**src/rtl/huff_decoder_if.sv**
```systemverilog
// Beat bus for the Huffman decoder: one 12-bit command beat in, one 12-bit status word out.
interface huff_decoder_if;
   logic [11:0] io_in;
   logic [11:0] io_out;

   modport master (output io_in, input io_out);
   modport slave  (input io_in, output io_out);
endinterface

```
**src/rtl/huff_decoder.sv**
```systemverilog
// Three-entry Huffman decoder: table load via SYM/CODE beats, bit stream via BITS beats,
// one bit popped per cycle from a small bit FIFO and matched against the code table.
//
// state | meaning
// CFG   | table incomplete (table_ok=0); BITS beats are dropped
// IDLE  | table complete, FIFO empty and no partial code held
// SHIFT | bits pending in the FIFO or a partial code in the accumulator
module huff_decoder #(
   parameter int FIFO_DEPTH = 8
) (
   input logic clk,
   input logic reset,
   huff_decoder_if.slave bus
);
   localparam int CW = $clog2(FIFO_DEPTH + 1);
   localparam logic [31:0] DEPTH_U = 32'(FIFO_DEPTH);

   typedef enum logic [1:0] {CFG, IDLE, SHIFT} state_t;

   state_t state_q, state_n;
   logic [7:0] sym_q [3];
   logic [7:0] sym_n [3];
   logic [1:0] len_q [3];
   logic [1:0] len_n [3];
   logic [2:0] val_q [3];
   logic [2:0] val_n [3];
   logic [2:0] sym_ok_q, sym_ok_n;
   logic [1:0] sptr_q, sptr_n;
   logic table_ok_q, table_ok_n;
   logic [FIFO_DEPTH-1:0] fifo_q, fifo_n;
   logic [CW-1:0] cnt_q, cnt_n, cnt_mid;
   logic [2:0] acc_q, acc_n, acc_new, mask;
   logic [1:0] acc_len_q, acc_len_n, len_new;
   logic [7:0] char_q, char_n;
   logic char_v_q, char_v_n, err_q, err_n;

   logic beat_v;
   logic [1:0] op, nbits, hit_idx;
   logic [8:0] pl;
   logic is_sym, is_code, is_bits, is_ctrl, clr_tab, clr_fifo;
   logic room, push_ok, drop, pop, hit, in_ready;
   logic unused_pl;
   int base, off, nb;

   assign beat_v    = bus.io_in[11];
   assign op        = bus.io_in[10:9];
   assign pl        = bus.io_in[8:0];
   assign nbits     = pl[8:7];
   assign unused_pl = ^pl[4:3];
   assign is_sym    = beat_v && (op == 2'b00);
   assign is_code   = beat_v && (op == 2'b01);
   assign is_bits   = beat_v && (op == 2'b10);
   assign is_ctrl   = beat_v && (op == 2'b11);
   assign clr_tab   = is_ctrl && pl[0];
   assign clr_fifo  = is_ctrl && (pl[0] || pl[1]);

   // Capacity checks use the registered count, before this cycle's pop.
   assign room     = (32'(cnt_q) + 32'(nbits)) <= DEPTH_U;
   assign in_ready = (32'(cnt_q) + 32'd3) <= DEPTH_U;
   assign push_ok  = is_bits && (nbits != 2'd0) && table_ok_q && room;
   assign drop     = is_bits && (nbits != 2'd0) && !push_ok;
   assign pop      = (state_q == SHIFT) && (cnt_q != '0) && !clr_fifo;

   assign acc_new = {acc_q[1:0], fifo_q[0]};
   assign len_new = acc_len_q + 2'd1;
   assign mask    = (len_new == 2'd1) ? 3'b001 : (len_new == 2'd2) ? 3'b011 : 3'b111;

   always_comb begin
      hit     = 1'b0;
      hit_idx = 2'd0;
      for (int i = 0; i < 3; i++) begin
         if (!hit && (len_q[i] == len_new) && (((val_q[i] ^ acc_new) & mask) == 3'b000)) begin
            hit     = 1'b1;
            hit_idx = 2'(i);
         end
      end
   end

   always_comb begin
      sym_ok_n = sym_ok_q;
      sptr_n   = sptr_q;
      for (int i = 0; i < 3; i++) begin
         sym_n[i] = sym_q[i];
         len_n[i] = len_q[i];
         val_n[i] = val_q[i];
      end
      if (is_sym) begin
         sym_n[sptr_q]    = pl[7:0];
         sym_ok_n[sptr_q] = 1'b1;
         sptr_n           = (sptr_q == 2'd2) ? 2'd0 : sptr_q + 2'd1;
      end
      if (is_code && (pl[8:7] != 2'd3)) begin
         len_n[pl[8:7]] = pl[6:5];
         val_n[pl[8:7]] = pl[2:0];
      end
      if (clr_tab) begin
         sym_ok_n = 3'b000;
         sptr_n   = 2'd0;
         for (int i = 0; i < 3; i++) begin
            sym_n[i] = 8'h00;
            len_n[i] = 2'd0;
            val_n[i] = 3'd0;
         end
      end
      table_ok_n = (&sym_ok_n) && (len_n[0] != 2'd0) && (len_n[1] != 2'd0) && (len_n[2] != 2'd0);
   end

   // New bits land directly behind whatever survives this cycle's pop.
   always_comb begin
      cnt_mid = pop ? cnt_q - CW'(1) : cnt_q;
      fifo_n  = pop ? (fifo_q >> 1) : fifo_q;
      base    = int'(cnt_mid);
      nb      = int'(nbits);
      off     = 0;
      for (int i = 0; i < FIFO_DEPTH; i++) begin
         off = i - base;
         if (push_ok && (off >= 0) && (off < nb)) begin
            case (off)
               0:       fifo_n[i] = pl[2];
               1:       fifo_n[i] = pl[1];
               default: fifo_n[i] = pl[0];
            endcase
         end
      end
      cnt_n = push_ok ? cnt_mid + CW'(nbits) : cnt_mid;
      if (clr_fifo) begin
         fifo_n = '0;
         cnt_n  = '0;
      end
   end

   always_comb begin
      acc_n     = acc_q;
      acc_len_n = acc_len_q;
      if (pop) begin
         if (hit || (len_new == 2'd3)) begin
            acc_n     = 3'd0;
            acc_len_n = 2'd0;
         end else begin
            acc_n     = acc_new;
            acc_len_n = len_new;
         end
      end
      if (clr_fifo) begin
         acc_n     = 3'd0;
         acc_len_n = 2'd0;
      end
      char_v_n = pop && hit;
      char_n   = (pop && hit) ? sym_q[hit_idx] : char_q;
      err_n    = drop || (pop && !hit && (len_new == 2'd3));
   end

   always_comb begin
      state_n = state_q;
      if (!table_ok_n) begin
         state_n = CFG;
      end else begin
         case (state_q)
            CFG:     state_n = ((cnt_n != '0) || (acc_len_n != 2'd0)) ? SHIFT : IDLE;
            IDLE:    state_n = push_ok ? SHIFT : IDLE;
            SHIFT:   state_n = ((cnt_q == '0) && (acc_len_q == 2'd0) && !push_ok) ? IDLE : SHIFT;
            default: state_n = CFG;
         endcase
      end
   end

   always_ff @(posedge clk) begin
      if (reset) begin
         state_q    <= CFG;
         sym_ok_q   <= 3'b000;
         sptr_q     <= 2'd0;
         table_ok_q <= 1'b0;
         fifo_q     <= '0;
         cnt_q      <= '0;
         acc_q      <= 3'd0;
         acc_len_q  <= 2'd0;
         char_q     <= 8'h00;
         char_v_q   <= 1'b0;
         err_q      <= 1'b0;
         for (int i = 0; i < 3; i++) begin
            sym_q[i] <= 8'h00;
            len_q[i] <= 2'd0;
            val_q[i] <= 3'd0;
         end
      end else begin
         state_q    <= state_n;
         sym_ok_q   <= sym_ok_n;
         sptr_q     <= sptr_n;
         table_ok_q <= table_ok_n;
         fifo_q     <= fifo_n;
         cnt_q      <= cnt_n;
         acc_q      <= acc_n;
         acc_len_q  <= acc_len_n;
         char_q     <= char_n;
         char_v_q   <= char_v_n;
         err_q      <= err_n;
         for (int i = 0; i < 3; i++) begin
            sym_q[i] <= sym_n[i];
            len_q[i] <= len_n[i];
            val_q[i] <= val_n[i];
         end
      end
   end

   assign bus.io_out = reset ? 12'h000 : {table_ok_q, in_ready, err_q, char_v_q, char_q};
endmodule

```
**src/flat_wrapper.sv**
```systemverilog
// flat-port wrapper written by rule: the top's interface ports become plain ports
module huff_decoder_flat 
#(
   parameter int FIFO_DEPTH = 8
)
  (clk, reset, bus_io_in, bus_io_out);
  huff_decoder_if bus_i ();
  input logic clk;
  input logic reset;
  input wire logic [$bits(bus_i.io_in)-1:0] bus_io_in;
  output wire logic [$bits(bus_i.io_out)-1:0] bus_io_out;
  assign bus_i.io_in = bus_io_in;
  assign bus_io_out = bus_i.io_out;
  huff_decoder #(.FIFO_DEPTH(FIFO_DEPTH)) u_core (.clk(clk), .reset(reset), .bus(bus_i));
endmodule
```
**config.mk**
```make
export PLATFORM = ihp-sg13g2
export DESIGN_NAME = huff_decoder_flat
export DESIGN_NICKNAME = d
export VERILOG_FILES = /design/src/rtl/huff_decoder_if.sv /design/src/rtl/huff_decoder.sv /design/src/flat_wrapper.sv
export SDC_FILE = /design/constraint.sdc
export NUM_CORES = 1
export LEC_CHECK = 0
export ABC_AREA = 0
export BUFFER_PORTS_ARGS = -buffer_cell sg13g2_buf_1
export CORE_UTILIZATION = 62
export DETAILED_ROUTE_END_ITERATION = 7
export GPL_ROUTABILITY_DRIVEN = 0
export PLACE_DENSITY = 0.89
export SKIP_CTS_REPAIR_TIMING = 1
export SLEW_MARGIN = 20
export SYNTH_ARGS = -nofsm -noshare
export SYNTH_HDL_FRONTEND = slang
export SYNTH_SLANG_ARGS = --single-unit
```
**constraint.sdc**
```tcl
create_clock -name clk -period 2.05 [get_ports clk]
set_input_delay 0.3075 -clock clk [delete_from_list [all_inputs] [get_ports clk]]
set_output_delay 0.3075 -clock clk [all_outputs]
set_load 0.1 [all_outputs]
```
After elaboration in Yosys (flattened, before gate mapping)
Memory sizes are Yosys's and may differ from the RTL's. A register that Yosys moved wholly into a read port is not among the register bits.
Cells that the tools add are included.
W data, S select, Z words.
{"block": "classes", "n_eq_ne": 21, "n_mux": 68, "n_bitwise": 19, "n_reduce_logical": 88, "order_cmp": 24, "add_sub_neg": 14}
{"op": "$eq A32 B1 Y1 const B", "n": 8}
{"op": "$ge A32 B1 Y1 const B", "n": 8}
{"op": "$logic_not A32 Y1", "n": 8}
{"op": "$lt A32 B3 Y1", "n": 8}
{"op": "$le A32 B4 Y1 const B", "n": 2}
{"op": "$mux W24", "n": 2}
{"op": "$logic_and A1 B1 Y1", "n": 45}
{"op": "$mux W8", "n": 5}
{"op": "$mux W2", "n": 13}
{"op": "$reduce_bool A2 Y1", "n": 13}
{"op": "$bwmux W24", "n": 1}
{"op": "$mux W3", "n": 8}
{"op": "$sub A3 B4 Y5 const A", "n": 4}
{"op": "$mux W9", "n": 2}
{"op": "$demux W8 S2", "n": 1}
{"op": "$mux W1", "n": 16}
{"op": "$pmux W1 S2", "n": 8}
{"op": "$eq A2 B2 Y1 const B", "n": 6}
{"op": "$mux W12", "n": 1}
{"op": "$mux W4", "n": 3}
{"op": "$mux W6", "n": 2}
{"op": "$sub A1 B4 Y5 const A", "n": 2}
{"op": "$sub A2 B4 Y5 const A", "n": 2}
{"op": "$and A3 B3 Y3", "n": 3}
{"op": "other kinds (31)", "n": 63}
{"block": "word_totals", "memories": 3, "regBits": 26, "ramBits": 39, "in_bits": 14}
{"memory": "u_core.sym_q", "depth": 3, "width": 8, "rd": 4, "rd_clocked_by_memory_dff": 1, "write_ports": 3, "line_no": "huff_decoder.sv:21", "source": "logic [7:0] sym_q [3];"}
{"memory": "u_core.val_q", "depth": 3, "width": 3, "rd": 3, "rd_clocked_by_memory_dff": 0, "write_ports": 3, "line_no": "huff_decoder.sv:25", "source": "logic [2:0] val_q [3];"}
{"memory": "u_core.len_q", "depth": 3, "width": 2, "rd": 3, "rd_clocked_by_memory_dff": 0, "write_ports": 3, "line_no": "huff_decoder.sv:23", "source": "logic [1:0] len_q [3];"}

Logic depth before layout (Yosys ltp)
{"block": "depth", "ltp_word": 24, "mapped_depth": 11}

Least setup slack after synthesis
OpenSTA, ideal clock, no wires.
{"block": "synth_timing", "kind": "input to register", "from": "input port reset", "to": "register u_core.char_q[3] (read register of u_core.sym_q)", "t_arrival_ps": 1609, "cell_stages": 6, "setup_time_ps": 117, "path_slack_ps": 323, "cell_sequence": "buf_1 -> buf_1 -> nor2b_1 -> nand4_1 -> nand3_1 -> a21o_1"}
{"element": "from (decl)", "line_no": "flat_wrapper.sv:9", "source": "input logic reset;"}
{"element": "to (decl)", "line_no": "huff_decoder.sv:34", "source": "logic [7:0] char_q, char_n;"}

Worst setup path after layout
{"block": "layout_timing", "from": "register u_core.cnt_q[1]", "to": "output port bus_io_out[10]"}
{"block": "layout_between", "elab_chain_len": 3}
{"element": "from (decl)", "line_no": "huff_decoder.sv:31", "source": "logic [CW-1:0] cnt_q, cnt_n, cnt_mid;"}
{"element": "from (signal assigned)", "line_no": "huff_decoder.sv:191", "source": "cnt_q <= cnt_n;"}
{"element": "$add A4 B2 Y5", "line_no": "huff_decoder.sv:59", "source": "assign in_ready = (32'(cnt_q) + 32'd3) <= DEPTH_U;"}
{"element": "$le A32 B4 Y1", "line_no": "huff_decoder.sv:59"}
{"element": "$mux W12", "line_no": "huff_decoder.sv:205", "source": "assign bus.io_out = reset ? 12'h000 : {table_ok_q, in_ready, err_q, char_v_q, char_q};"}
{"element": "to (decl)", "line_no": "flat_wrapper.sv:11", "source": "output wire logic [$bits(bus_i.io_out)-1:0] bus_io_out;"}
Every way passes these cells.

==> flow_metrics.tcl <==
set metrics [dict create \
    via_per_inst 6.42 \
    routed_wire_length_per_instance_um 25.5 \
    pre_cts_ws_ns 0.216 \
    timing.critical_path.to_type "output port" \
    worst-path-max-fanout 8 \
    synthesis.area_mm2 0.00863 \
    worst_ir_drop_vdd_v 0.00504 \
    post-route-min-period_ns 1.80 \
    min_path_type "in -> reg" \
    path_clk_slew_ns 0.04 \
    timing.setup.tns_ns 0 \
    clock_sinks 73 \
    n_tap_cell 0 \
    core_mm2 0.0133 \
    first_global_vias 4406 \
    chipWidth_um 153 \
    iteration_0_drc_markers 466 \
    pin_count_of_the_biggest_net_entering_global_routing 17 \
    die_h_um 153 \
    maximum_achievable_frequency_mhz 554 \
    cts_tree "done" \
    grt_setup_unrepaired "false" \
    maxCapViolations 0 \
    power.leakage_nw 279 \
    antenna_cells 0 \
    syn_inst 575 \
    synth-main-ff-cell "sg13g2_dfrbpq_1" \
    placement_rows 30 \
    synth_top_cells_by_area "sg13g2_dfrbpq_1 41%, sg13g2_mux2_1 6.5%, sg13g2_nand2_1 5.2%" \
    start_util_pct 64.7 \
    multi_input_area_mm2 0.00446 \
    clkLatencyLatePin_ns 0.34 \
    die-area_mm2 0.0234 \
    hold_violations 0 \
    synth.cells.most_frequent "73 x sg13g2_dfrbpq_1, 62 x sg13g2_nand2_1, 49 x sg13g2_a21oi_1, 33 x sg13g2_nand2b_1" \
    synth-seq-area-share_pct 41.4 \
    critPathArrivalTime_ns 1.50 \
    final.fill_count 590 \
    htree_num_levels 4 \
    setup_slack_ns 0.247 \
    grt_first_pass_wirelength_mm 28.6 \
    fin_worst_skew_ns 0.00673 \
    worstSetupStartpointType "flop" \
    run_status "finished with violations" \
    min_period_over_period_pct 88.0 \
    cell_taking_the_most_area_after_synthesis "sg13g2_dfrbpq_1" \
    slew-limit-headroom_pct 79.0 \
    area.sequential_mm2 0.00358 \
    post_route_cells_drive_above_1_share_pct 4.42 \
    gr-total-overflow 0 \
    grt_use_total_pct 10.6 \
    final-setup-viol-count 0 \
    report.final.slew_viol_count 0 \
    residual_drc_count 0 \
    synth.distinct_cells 36 \
    dr_total_vias 4500 \
    cts_buffers 17 \
    number_of_max_fanout_violations_in_the_final_report 1 \
    worst-endpoint-required_ns 1.74 \
    dp_hpwl_mm 13.3 \
    yosys_warnings 4 \
    pwr_density_cell_mw_per_mm2 320 \
    max-clock-path-buffers 2 \
    placement.io_buffers 25 \
    final_wirelength_mm 17.9 \
    initial_antenna_violation_count 0 \
    firstDrtPassIters 5 \
    synth.avg_cell_area_um2 15.0 \
    num_io_pins 26 \
    synthMostInstantiatedCell "sg13g2_dfrbpq_1" \
    design.final.nets 710 \
    violations_in_the_final_reports "max-fanout violations" \
    criticalPathCategory "reg -> out" \
    clockRootBuffer "sg13g2_buf_4" \
    power.total_mw 3.10 \
    synth_top_area_share_pct 41.4 \
    p_r_area_growth_vs_syn_pct 12.2 \
    post_synthesis_register_bit_count 73 \
    drt.antenna.violating_nets 0 \
    worst_slew_pin_slew_ns 0.525 \
]
[through the flow]
| stage | hold WS (ns) | utilization, % | instance area [um^2] | std cells |
|---|---|---|---|---|
| after global routing | 0.152 | 72.6 | 9690 | 701 |
| after CTS | 0.147 | 72.6 | 9690 | 701 |
| after floorplan | 0.276 | - | 9160 | 647 |
| after global placement | 0.287 | 69.4 | 9260 | 677 |
| final | 0.161 | 72.6 | 9690 | 701 |
| after detailed placement | 0.292 | 69.4 | 9260 | 677 |
[cells in the final DEF (no fill, tap or decap), types with 19 or more instances in the layout]
cell type	count
sg13g2_tiehi	73
sg13g2_inv_1	27
sg13g2_nor2b_1	19
sg13g2_nand2_1	62
sg13g2_o21ai_1	31
sg13g2_nand2b_1	33
sg13g2_buf_1	78
sg13g2_nor3_1	21
sg13g2_nand3_1	24
sg13g2_nor2_1	29
sg13g2_and2_1	22
sg13g2_dfrbpq_1	73
sg13g2_a21oi_1	49
sg13g2_mux2_1	31
[logic make-up (layout without fill, tap and decap cells)]
family,count (synthesis),in the layout,share of synthesized area [%]
muxes,32,32,6.75
DFF,73,73,41.4
other,1,73,0.0841
AOI/OAI and AO/OA,115,115,13.7
xor gates and xnor gates,16,16,2.69
and+or+nand+nor,268,268,28.5
buffers and inverters,70,124,6.85
[path summary, 6_finish.rpt]
path	from	end	slack (ns)	cells after the start
max	u_core.cnt_q[1]	bus_io_out[10]	0.25	5
min	bus_io_in[4]	u_core.sym_q[1][4]	0.16	3
max reg2reg	u_core.acc_len_q[0]	u_core.char_q[5]	0.25	8
min reg2reg	u_core.sym_q[1][4]	u_core.sym_q[1][4]	0.30	2
[where the power goes]
group	internal [mW]	switching, mW
Clock	0.599	0.419
Sequential	1.94	0.00497
Combinational	0.0369	0.0955
Total	2.58	0.520
[state kept, by name, indices dropped and copies added, names as in the netlist]
name               cells
u_core.sym_ok_q        3
u_core.sptr_q          2
u_core.acc_len_q       2
u_core.fifo_q          8
u_core.err_q           1
u_core.sym_q          24
u_core.char_v_q        1
u_core.len_q           6
u_core.val_q           9
u_core.state_q         2
u_core.cnt_q           4
u_core.acc_q           2
u_core.char_q          8
u_core.table_ok_q      1
[worst max-delay path, cell delays in order (launching register included)]
cell and delay, ns:
sg13g2_dfrbpq_1 0.19, sg13g2_buf_1 0.17, sg13g2_buf_1 0.18, sg13g2_buf_1 0.20, sg13g2_a21oi_1 0.11, sg13g2_buf_1 0.31
[layer usage]
metal	track usage (%)	wire length, um
Metal2	27.3	8700
Metal5	0	28
Metal3	15.8	7720
Metal4	0.682	1440
[final cells by class]
type / instances / area share [%]
tie cells: 73 / 5.47
inverters: 20 / 1.12
repair buffers: 80 / 6.03
multi-input cells: 431 / 46.0
clock buffers: 17 / 4.05
clock inverters: 7 / 0.393
flip-flops and latches: 73 / 36.9
(Power assumes the default switching activity.)
